### src/rtl/chess_pkg.sv
// chess_pkg: shared state encoding and constants for the chess timer sequencer.
package chess_pkg;
  typedef enum logic [2:0] {
    SET    = 3'd0,
    READY  = 3'd1,
    RUN_P1 = 3'd2,
    RUN_P2 = 3'd3,
    PAUSE  = 3'd4,
    FLAG   = 3'd5
  } state_t;
  localparam logic P1 = 1'b0;
  localparam logic P2 = 1'b1;
  localparam logic [7:0] MOVES_MAX = 8'd255;
endpackage

### src/rtl/rise_detect.sv
// rise_detect: one-cycle rising-edge strobe of an already synchronised input.
module rise_detect (
  input  logic clk,
  input  logic reset,
  input  logic d,
  output logic rise
);
  logic q;
  always_ff @(posedge clk or negedge reset)
    if (!reset) q <= 1'b0;
    else q <= d;
  assign rise = d & ~q;
endmodule

### src/rtl/chess_game_sequencer.sv
// chess_game_sequencer: set/ready/run/pause/flag sequencing, 1 Hz tick and time-out detect.
module chess_game_sequencer
  import chess_pkg::*;
#(
  parameter int unsigned TICK_DIV    = 100000000,
  parameter int unsigned DEFAULT_MIN = 5,
  parameter int unsigned STEP_MIN    = 1,
  parameter int unsigned MAX_MIN     = 59
) (
  input  logic       clk,
  input  logic       reset,
  input  logic       set,
  input  logic       start,
  input  logic       add,
  input  logic [1:0] sw,
  input  logic [5:0] min1,
  input  logic [5:0] sec1,
  input  logic [5:0] min2,
  input  logic [5:0] sec2,
  output logic [5:0] min,
  output logic       load,
  output logic       tick,
  output logic       player1,
  output logic       player2,
  output logic       setTime,
  output logic [1:0] flag,
  output logic [7:0] moves
);
  localparam int PW = TICK_DIV > 1 ? $clog2(TICK_DIV) : 1;
  state_t        state;
  logic          paused_p;
  logic [PW-1:0] presc;
  logic          set_r, start_r, add_r;
  logic [1:0]    sw_r;
  logic          run, zero, at_max;
  logic [6:0]    min_inc;
  logic [5:0]    min_nx;
  rise_detect u_set   (.clk(clk), .reset(reset), .d(set),   .rise(set_r));
  rise_detect u_start (.clk(clk), .reset(reset), .d(start), .rise(start_r));
  rise_detect u_add   (.clk(clk), .reset(reset), .d(add),   .rise(add_r));
  for (genvar i = 0; i < 2; i++) begin : g_sw
    rise_detect u_sw (.clk(clk), .reset(reset), .d(sw[i]), .rise(sw_r[i]));
  end
  assign run     = state == RUN_P1 || state == RUN_P2;
  assign zero    = (state == RUN_P1 && min1 == 6'd0 && sec1 == 6'd0) ||
                   (state == RUN_P2 && min2 == 6'd0 && sec2 == 6'd0);
  assign at_max  = presc == PW'(TICK_DIV - 1);
  assign tick    = run && at_max && !zero;
  assign player1 = state == RUN_P1;
  assign player2 = state == RUN_P2;
  assign setTime = state == SET;
  assign min_inc = {1'b0, min} + 7'(STEP_MIN);
  assign min_nx  = min_inc > 7'(MAX_MIN) ? 6'(STEP_MIN) : min_inc[5:0];
  always_ff @(posedge clk or negedge reset) begin
    if (!reset) begin
      state    <= SET;
      min      <= 6'(DEFAULT_MIN);
      moves    <= '0;
      flag     <= '0;
      presc    <= '0;
      paused_p <= P1;
      load     <= 1'b0;
    end else begin
      load <= 1'b0;
      // Pausing freezes a partial second, but a count already at its last step still wraps so the tick is not repeated on resume.
      if (run && !zero && (!start_r || at_max)) presc <= at_max ? '0 : presc + PW'(1);
      case (state)
        SET:
          if (start_r) begin
            state <= READY;
            load  <= 1'b1;
            moves <= '0;
            flag  <= '0;
            presc <= '0;
          end else if (add_r) min <= min_nx;
        READY:
          if (start_r) state <= RUN_P1;
          else if (set_r) state <= SET;
        RUN_P1:
          if (zero) begin
            state   <= FLAG;
            flag[0] <= 1'b1;
          end else if (start_r) begin
            state    <= PAUSE;
            paused_p <= P1;
          end else if (sw_r[0]) state <= RUN_P2;
        RUN_P2:
          if (zero) begin
            state   <= FLAG;
            flag[1] <= 1'b1;
          end else if (start_r) begin
            state    <= PAUSE;
            paused_p <= P2;
          end else if (sw_r[1]) begin
            state <= RUN_P1;
            moves <= moves == MOVES_MAX ? moves : moves + 8'd1;
          end
        PAUSE:
          if (start_r) state <= paused_p == P2 ? RUN_P2 : RUN_P1;
          else if (set_r) state <= SET;
        FLAG:
          if (set_r) state <= SET;
        default: state <= SET;
      endcase
    end
  end
endmodule

### config.mk
export PLATFORM = ihp-sg13g2
export DESIGN_NAME = chess_game_sequencer
export DESIGN_NICKNAME = d
export VERILOG_FILES = /design/src/rtl/chess_pkg.sv /design/src/rtl/rise_detect.sv /design/src/rtl/chess_game_sequencer.sv
export SDC_FILE = /design/constraint.sdc
export NUM_CORES = 1
export LEC_CHECK = 0
export ABC_AREA = 0
export BUFFER_PORTS_ARGS = -buffer_cell sg13g2_buf_2
export CORE_ASPECT_RATIO = 0.7
export CORE_MARGIN = 20
export CORE_UTILIZATION = 55
export CTS_CLUSTER_SIZE = 8
export DETAILED_ROUTE_END_ITERATION = 8
export PLACE_DENSITY = 0.8
export SLEW_MARGIN = 10
export SYNTH_ARGS = -nofsm -noshare
export SYNTH_HDL_FRONTEND = slang
export SYNTH_HIERARCHICAL = 1
export SYNTH_SLANG_ARGS = --single-unit
### constraint.sdc
create_clock -name clk -period 1.5 [get_ports clk]
set_input_delay 0.225 -clock clk [delete_from_list [all_inputs] [get_ports clk]]
set_output_delay 0.225 -clock clk [all_outputs]
set_load 0.03 [all_outputs]
==> impl_results.md, run 1 <==
* Run status: finished with violations
* Failing checks: setup timing
* Final period utilization at 104%
* Pins Over Slew Limit at 0
* Max-fanout violation count at 0
* CP Class: register to output port
* Largest net degree at the start of global routing at 9
* Syn_nets at ~360
* Routed len/inst at 25.2 um
* Final std cells w/o fill at between 400 and 500
* Max VDD drop at 7.89 mV
* Final WS setup at -0.0543 ns
* Synth cell count leaders: dfrbpq_1 (53), o21ai_1 (50), a21oi_1 (31)
* Worst-skew pair later-pin latency at 0.24 ns
* Post-placement cell count at 414
* Synth area leader: dfrbpq_1
* TAP cells at 0
* Root buf cell: buf_4
* Critical Path Start: presc[23]
* Synth Instances at 328
* Critical path buffers and inverters at 1
* Initial DRC count at roughly 170
* GPL Wtd Cong at 0.472
* Crit path launch type: register
* Synth-to-layout area growth at 21.5%
* # IOs at 52
* Initial Util at between 50% and 60%
* Total die area at roughly 19000 um^2
* Crit path largest cell delay at 0.23 ns
* CTS buffer count at 9
* Largest fanout on the critical path at 4
* Combinational power share at a little over a quarter
* Critical R2R Capture: presc[16]
* Worst Tran Pin Value at 0.259 ns
* Endpoints failing setup at 6
* Mean area per synthesized cell at 16.2 um^2
* Via count at 2786
* Max Freq at about 640 MHz
* Initial antenna violation count at 0
* Storage element area at 2600 um^2
* RSZ-0062 raised after global routing: true
* DRC violations left at 0
* Detailed-route wire length at 11100 um
* Max Cap Violations at 0
* Worst path top cell family by delay: simple AND/OR/NAND/NOR gates
* Cells along the critical path: and3_2 > nand3b_1 > nor4_2 > and2_1 > buf_8
* Fillers at 458
* CTS Hold Buffers Added at 0
* Pwr Density at 680 nW/um^2
* Worst setup EP type: output port
* Metal3 routed wirelength at 4930 um
* WHS at 0.0752 ns
* Post-route ant nets at 0
* Share of cells above drive strength 1 at 23.0%
* Minimum clock period at 1.55 ns
* Post-synth cell types at 33
* Sequential area share after synthesis at 49.0%
* Mapped cell area at 5300 um^2
* Wire length on Metal2 at between 5000 and 6000 um
* Rel. slew slack at about nine tenths
* Switching pwr at 1.21 mW
* Core ar. at 9300 um^2
* Clock power share at 12.1%
* CTS sink cnt at 53
* Setup TNS Final at -0.0744 ns
* CTS tree: built
* Share of the synthesized area in the top cell type at approximately half
* DIE HEIGHT at 122 um
* First drt pass iteration count at 4
* Buffers added on ports at between 50 and 60
* Flop2flop setup slack at 0 ns
* Clock transition at path regs at around 0.05 ns
* Metal4 wire len at 449 um
* Type of the worst min-delay path: input port to register
* Skew final at 0.00584 ns
* Vias per Instance at approximately 6.3
* Worst endpoint required time at 1.27 ns
* Top cells by area, synth: dfrbpq_1 (49%), o21ai_1 (8.6%), or3_1 (5.5%)
* P_leak at 213 nW
* Critical R2R Launch: presc[23]
* Total grt overflow at 0
* Main synth FF type: dfrbpq_1
* Most frequent cell after synthesis: dfrbpq_1
* WP data arrival at 1.33 ns
* Die X-Extent at 157 um
* Setup crit end: tick
* Final Net Count at between 400 and 500
* Ant diodes at 0
* Top layer in use: Metal5
* Post-DP HPWL at 8270 um
* Net Sw Frac at about 28%
* Synth Register Bits at 53
* CTS max path bufs at 2
* Hold path depth at 1
* Number of global-route vias before repair at 2773
* Multi-input gate area at 2530 um^2
* First-pass GRT wire length at 16900 um
* H-tree depth at 3
* Synth Warn # at 8
* Final Hold Viols at 0
* FF-to-FF path depth at 8
* Pint at 3.17 mW
* Stages on the worst setup path at 5
* Reg power frac at 61.2%
* Rows at 21
* GR Util All Layers at 7.82%
* CP max-delay cell: dfrbpq_1
* Worst Min Path Start: add
* Place WS at -0.0307 ns
==> routing by layer <==
layer,GRT usage (%),vias to the layer above
Metal1,-,1435
Metal2,19.5,1255
Metal3,12.7,93
Metal4,0,3
Metal5,0,-
==> worst min path at each step <==
stage / end / slack (ns)
after global routing: g_sw[0].u_sw/q / 0.04
after detailed placement: flag[0] / 0.30
final: u_add/q / 0.08
after CTS: g_sw[0].u_sw/q / 0.06
after floorplan: g_sw[0].u_sw/q / 0.26
after global placement: flag[0] / 0.28
==> cells in the final DEF (no fill, tap or decap), types with 3 or more instances in the layout <==
master,n
nand4_1,10
nor2b_1,6
a21oi_2,8
mux2_1,3
or3_1,23
nand3_1,12
nor2b_2,5
and4_1,3
a221oi_1,3
nor2_1,17
nor4_1,4
a21oi_1,23
buf_4,11
inv_1,18
nand3b_1,4
nor3_1,5
nand2b_1,15
nand2_1,24
nor4_2,3
or4_1,6
and2_1,8
buf_2,58
dfrbpq_1,51
buf_8,9
o21ai_1,50
buf_1,42
==> layout make-up <==
cell class	instances	area share (%)
clock inverter	3	0.254
inverter	16	1.38
multi-input combinational	247	39.3
sequential	53	40.4
timing repair buffer	111	16.7
clock buffer	9	2.03
==> metrics by stage <==
step	utilization (%)	instance area, um^2	power (mW)
after floorplan	-	5300	3.34
after global placement	64.7	6010	3.68
after detailed placement	64.7	6010	3.73
after CTS	67.1	6230	4.28
after global routing	69.3	6440	4.59
final	69.3	6440	4.38
==> worst reg2reg max path, delay by kind of cell (launching register included) <==
family / cells / stage delay, ns
AOI/OAI and AO/OA: 2 / 0.21
and+or+nand+nor: 4 / 0.72
DFF: 1 / 0.23
buffers and inverters: 2 / 0.24
==> registers in the layout, indices dropped and copies added, names as in the netlist <==
name / flops
state: 3
flag: 2
moves: 8
load: 1
u_add/q: 1
presc: 27
u_set/q: 1
g_sw.u_sw/q: 2
min: 6
u_start/q: 1
paused_p: 1
==> logic make-up (layout without fill, tap and decap cells) <==
family	count (synthesis)	count (layout)	share of synthesized area (%)
compound gates	88	88	15.6
xor+xnor	3	3	0.822
buf+inv	28	139	4.59
flops	53	53	49.0
mux	3	3	1.03
simple gates	153	153	29.0
==> power groups by stage <==
stage / Sequential [mW] / Combinational [mW] / Clock, mW
CTS: 2.67 / 1.06 / 0.547
global placement: 2.68 / 0.998 / 0
finish: 2.68 / 1.17 / 0.531
detailed placement: 2.69 / 1.03 / 0
global route: 2.71 / 1.28 / 0.599
floorplan: 2.71 / 0.626 / 0
==> repair_timing <==
item | in CTS | in global routing
endpoints found under the setup margin | 10 | 31
pin swaps | 4 | 19
setup buffers | 6 | 7
gates resized for setup | 5 | 24
Note: power is estimated with default switching activity, not from simulation.
==> run 2, diff against run 1 <==
--- a/config.mk
+++ b/config.mk
@@ -18,3 +18,4 @@
 export SYNTH_HDL_FRONTEND = slang
 export SYNTH_HIERARCHICAL = 1
 export SYNTH_SLANG_ARGS = --single-unit
+export TNS_END_PERCENT = 20
==> impl_results.md, run 2 (synthesis results as in run 1) <==
* GR Util All Layers at 7.82%
* Critical R2R Capture: presc[17]
* Initial antenna violation count at 0
* Commonest non-fill, non-tap cell in the layout: buf_2
* Post-placement cell count at about 410
* RSZ-0062 raised after global routing: true
* Number of global-route vias before repair at 2773
* Worst setup EP type: register
* Hold path depth at 1
* Initial Util at 57.0%
* Pins Over Slew Limit at 0
* Synth-to-layout area growth at 19.8%
* First drt pass iteration count at 4
* Final Net Count at 468
* Max VDD drop at 7.90 mV
* Top flop regs: presc (27), moves (8), min (6)
* Worst-skew pair later-pin latency at 0.24 ns
* Pwr Density at 680 nW/um^2
* CP Class: register to register
* Max reg flops at 27
* Endpoints failing setup at 0
* Routed len/inst at 24.6 um
* Rows at 21
* Worst Tran Pin Value at ~0.26 ns
* Type of the worst min-delay path: input port to register
* Critical R2R Launch: presc[22]
* Vias per Instance at between 6 and 7
* TAP cells at 0
* Worst Hold Path EP: u_add/q
* Max-fanout violation count at 0
* Largest net degree at the start of global routing at 9
* Buffers added on ports at 51
* Total grt overflow at 0
* WHS at 0.0744 ns
* Worst Min Path Start: add
* CTS max path bufs at 2
* CTS buffer count at 9
* # IOs at 52
* Detailed-route wire length at 10800 um
* Flop2flop setup slack at about 0.0056 ns
* Max Freq at ~670 MHz
* DIE HEIGHT at 122 um
* Final Hold Viols at 0
* Run status: complete, no violations
* Skew final at 0.00650 ns
* WP data arrival at 1.60 ns
* Core ar. at 9300 um^2
* Commonest non-fill, non-tap cells in the layout: buf_2 (61), dfrbpq_1 (51), o21ai_1 (50), buf_1 (42), a21oi_1 (29)
* Minimum clock period at ~1.5 ns
* DRC violations left at 0
* Crit path launch type: register
* Final period utilization at 99.6%
* Final std cells w/o fill at 438
* Post-DP HPWL at 8270 um
* Largest fanout on the critical path at 6
* Max Cap Violations at 0
* CTS Hold Buffers Added at 0
* P_leak at around 220 nW
* Root buf cell: buf_4
* Rel. slew slack at 89.5%
* Via count at 2799
* CTS tree: built
* Post-route ant nets at 0
* FF-to-FF path depth at 8
* Biggest register: presc
* CTS sink cnt at 53
* Initial DRC count at around 160
* Total die area at 19200 um^2
* Die X-Extent at about 160 um
* Ant diodes at 0
* Share of cells above drive strength 1 at 21.5%
* Final core utilization at 68.3%
* GPL Wtd Cong at ~0.47
* H-tree depth at 3
* First-pass GRT wire length at 16900 um
* Worst endpoint required time at 1.61 ns
* Clock transition at path regs at 0.05 ns
## run 2: cell types whose count changed in the layout (fill, tap and decap cells not counted)
cell / previous run / this run
buf_4: 11 / 10
a21oi_2: 8 / 2
buf_2: 58 / 61
a21oi_1: 23 / 29
buf_8: 9 / 6
## run 2: stage by stage
stage                     cell area, um^2  setup slack (ns)  power (mW)  setup TNS, ns
after floorplan                      5300             0.204        3.34              0
after CTS                            6230            0.0106        4.28              0
after detailed placement             6010           -0.0307        3.73         -0.183
final                                6350           0.00561        4.32              0
after global routing                 6350           -0.0969        4.53          -1.11
after global placement               6010            0.0813        3.68              0
## run 2: worst max-delay path by stage
stage | startpoint | endpoint | slack (ns) | cells after the start
after global placement | sec2[1] | presc[8] | 0.08 | 8
after global routing | presc[2] | tick | -0.1 | 6
after CTS | presc[7] | tick | 0.01 | 6
after detailed placement | presc[7] | presc[13] | -0.03 | 8
after floorplan | presc[3] | presc[13] | 0.20 | 7
final | presc[22] | presc[17] | 0.006 | 8
## run 2: routing by layer
| layer | vias up | global-route usage [%] | routed length [um] |
|---|---|---|---|
| Metal5 | - | 0 | 6 |
| Metal3 | 94 | 12.7 | 4840 |
| Metal2 | 1265 | 19.5 | 5450 |
| Metal4 | 4 | 0 | 462 |
| Metal1 | 1436 | - | - |
## run 2: final cells by class
class / count / area (um^2)
Clock buffer: 9 / 131
Fill cell: 458 / 2950
Multi-Input combinational cell: 247 / 2500
Sequential cell: 53 / 2600
Inverter: 16 / 88.9
Clock inverter: 3 / 16.3
Timing Repair Buffer: 110 / 1010
## run 2: what timing repair did
action | CTS | global route
pin swaps | 4 | 12
endpoints found under the setup margin | 10 | 31
setup buffers | 6 | 6
resized for setup | 5 | 13
## run 2: power breakdown
| group | total [mW] | internal [mW] | switching [mW] |
|---|---|---|---|
| clock | 0.531 | 0.227 | 0.303 |
| sequential | 2.68 | 2.45 | 0.229 |
| combinational | 1.11 | 0.461 | 0.650 |
## run 2: critical path, stage by stage, from the launching register on
cell,delay (ns)
dfrbpq_1,0.23
and3_2,0.17
nand3b_1,0.18
nor4_2,0.21
o21ai_1,0.14
buf_2,0.13
buf_2,0.10
or3_1,0.13
a21oi_1,0.07
==> run 3, diff against run 2 <==
--- a/config.mk
+++ b/config.mk
@@ -9,10 +9,9 @@
 export BUFFER_PORTS_ARGS = -buffer_cell sg13g2_buf_2
 export CORE_ASPECT_RATIO = 0.7
 export CORE_MARGIN = 20
-export CORE_UTILIZATION = 55
+export CORE_UTILIZATION = 35
 export CTS_CLUSTER_SIZE = 8
 export DETAILED_ROUTE_END_ITERATION = 8
-export PLACE_DENSITY = 0.8
 export SLEW_MARGIN = 10
 export SYNTH_ARGS = -nofsm -noshare
 export SYNTH_HDL_FRONTEND = slang
==> constraint.sdc (replaced) <==
create_clock -name clk -period 1.9 [get_ports clk]
set_input_delay 0.285 -clock clk [delete_from_list [all_inputs] [get_ports clk]]
set_output_delay 0.285 -clock clk [all_outputs]
set_load 0.03 [all_outputs]
==> impl_results.md, run 3 (synthesis results as in run 1) <==
* Fillers at 894
* Multi-input gate area at 2460 um^2
* Cells along the critical path: nand4_1 > or2_1 > nor4_2 > o21ai_1 > buf_1 > or3_1 > a21oi_1
* Post-route ant nets at 0
* Pins Over Slew Limit at 0
* CTS sink cnt at 53
* Commonest non-fill, non-tap cells in the layout: dfrbpq_1 (53), buf_2 (52), o21ai_1 (50), a21oi_1 (31), nand2_1 (24)
* Minimum clock period at 1.64 ns
* Total grt overflow at 0
* Max-fanout violation count at 0
* Share of cells above drive strength 1 at 17.5%
* Final Power at 3.50 mW
* First drt pass iteration count at 4
* First-pass GRT wire length at 16500 um
* CP max-delay cell: dfrbpq_1
* Clock transition at path regs at 0.03 ns
* Run status: complete, no violations
* Ant diodes at 0
* Finished Cell Area at between 5000 and 6000 um^2
* H-tree depth at 3
* Area after DPL at 5750 um^2
* RSZ-0062 raised after global routing: false
* Crit path largest cell delay at 0.23 ns
* Worst Tran Pin Value at 0.334 ns
* Initial DRC count at 108
* Endpoints failing setup at 0
* Routed len/inst at 26.1 um
* Max Cap Violations at 0
* Final Hold Viols at 0
* Initial Util at around 37%
* Worst-skew pair later-pin latency at 0.18 ns
* DRC violations left at 0
* Biggest register: presc
* Max VDD drop at around 8.2 mV
* CTS max path bufs at 2
* Rel. slew slack at 86.7%
* Worst path top cell family by delay: simple AND/OR/NAND/NOR gates
* Setup TNS Final at 0 ns
* TAP cells at 0
* Post-DP HPWL at between 8000 and 9000 um
* CTS buffer count at 9
* GPL Wtd Cong at about 0.48
* Rows at 26
* Via count at about 2600
* CTS tree: built
* WHS at 0.201 ns
* Final Net Count at 429
* Initial antenna violation count at 0
* # resized after CTS at 0
* Total die area at 26700 um^2
* Worst endpoint required time at 1.94 ns
* P_leak at around 560 nW
* Commonest non-fill, non-tap cell in the layout: dfrbpq_1
* Detailed-route wire length at 10400 um
* Final period utilization at 86.1%
* Synth-to-layout area growth at 12.9%
* Max reg flops at 27
* Largest fanout on the critical path at 8
* Root buf cell: buf_8
* Largest net degree at the start of global routing at 9
* Max Freq at 611 MHz
* Skew final at 0.00485 ns
* Core ar. at roughly 14000 um^2
* Type of the worst min-delay path: input port to register
* # IOs at 52
* Critical path buffers and inverters at 1
* Crit path launch type: register
* Pwr Density at about 600 nW/um^2
* WP data arrival at around 1.7 ns
* Top flop regs: presc (27), moves (8), min (6)
* Storage element area at 2600 um^2
* CTS Hold Buffers Added at 0
* DIE HEIGHT at 143 um
* Final core utilization at 41.4%
* GR Util All Layers at 5.42%
* Buffers added on ports at between 50 and 60
* Vias per Instance at 6.44
* Worst setup EP type: register
* Post-CTS Setup Repair Bufs at 0
* Die X-Extent at 187 um
* CP Class: register to register
* Number of global-route vias before repair at around 2700
## run 3: cell count changes in the layout (fill, tap and decap cells not counted), sizes merged
cell,delta
buf,-39
## run 3: per-layer routing
| metal | vias up | track usage, % | wire length (um) |
|---|---|---|---|
| Metal5 | - | 0 | 15 |
| Metal3 | 26 | 9.61 | 4980 |
| Metal2 | 1182 | 12.4 | 5270 |
| Metal4 | 2 | 0 | 141 |
| Metal1 | 1358 | - | - |
## run 3: stage by stage
step,cells,worst slack [ns]
after floorplan,328,0.557
after global placement,387,0.332
after detailed placement,387,0.289
after CTS,399,0.297
after global routing,399,0.164
final,399,0.264
## run 3: layout make-up
class                           count  area share, %
Clock inverter                      3          0.273
Inverter                           16           1.49
Clock buffer                        9           3.55
Sequential cell                    53           43.4
Multi-Input combinational cell    247           41.1
Timing Repair Buffer               71           10.2
## run 3: power by group
part           total, mW  internal, mW  switching (mW)
Sequential          2.16          1.94           0.224
Clock              0.632         0.354           0.278
Combinational      0.703         0.280           0.423
Total               3.50          2.57           0.925
## run 3: worst paths after layout
check / cells after the start / from / end / slack (ns)
max: 7 / presc[3] / presc[8] / 0.26
min: 1 / sw[0] / g_sw[0].u_sw/q / 0.20
max reg2reg: 7 / presc[3] / presc[8] / 0.26
min reg2reg: 2 / flag[0] / flag[0] / 0.29
max in group asynchronous: 3 / reset / moves[7] / 0.97
min in group asynchronous: 1 / reset / min[0] / 0.36
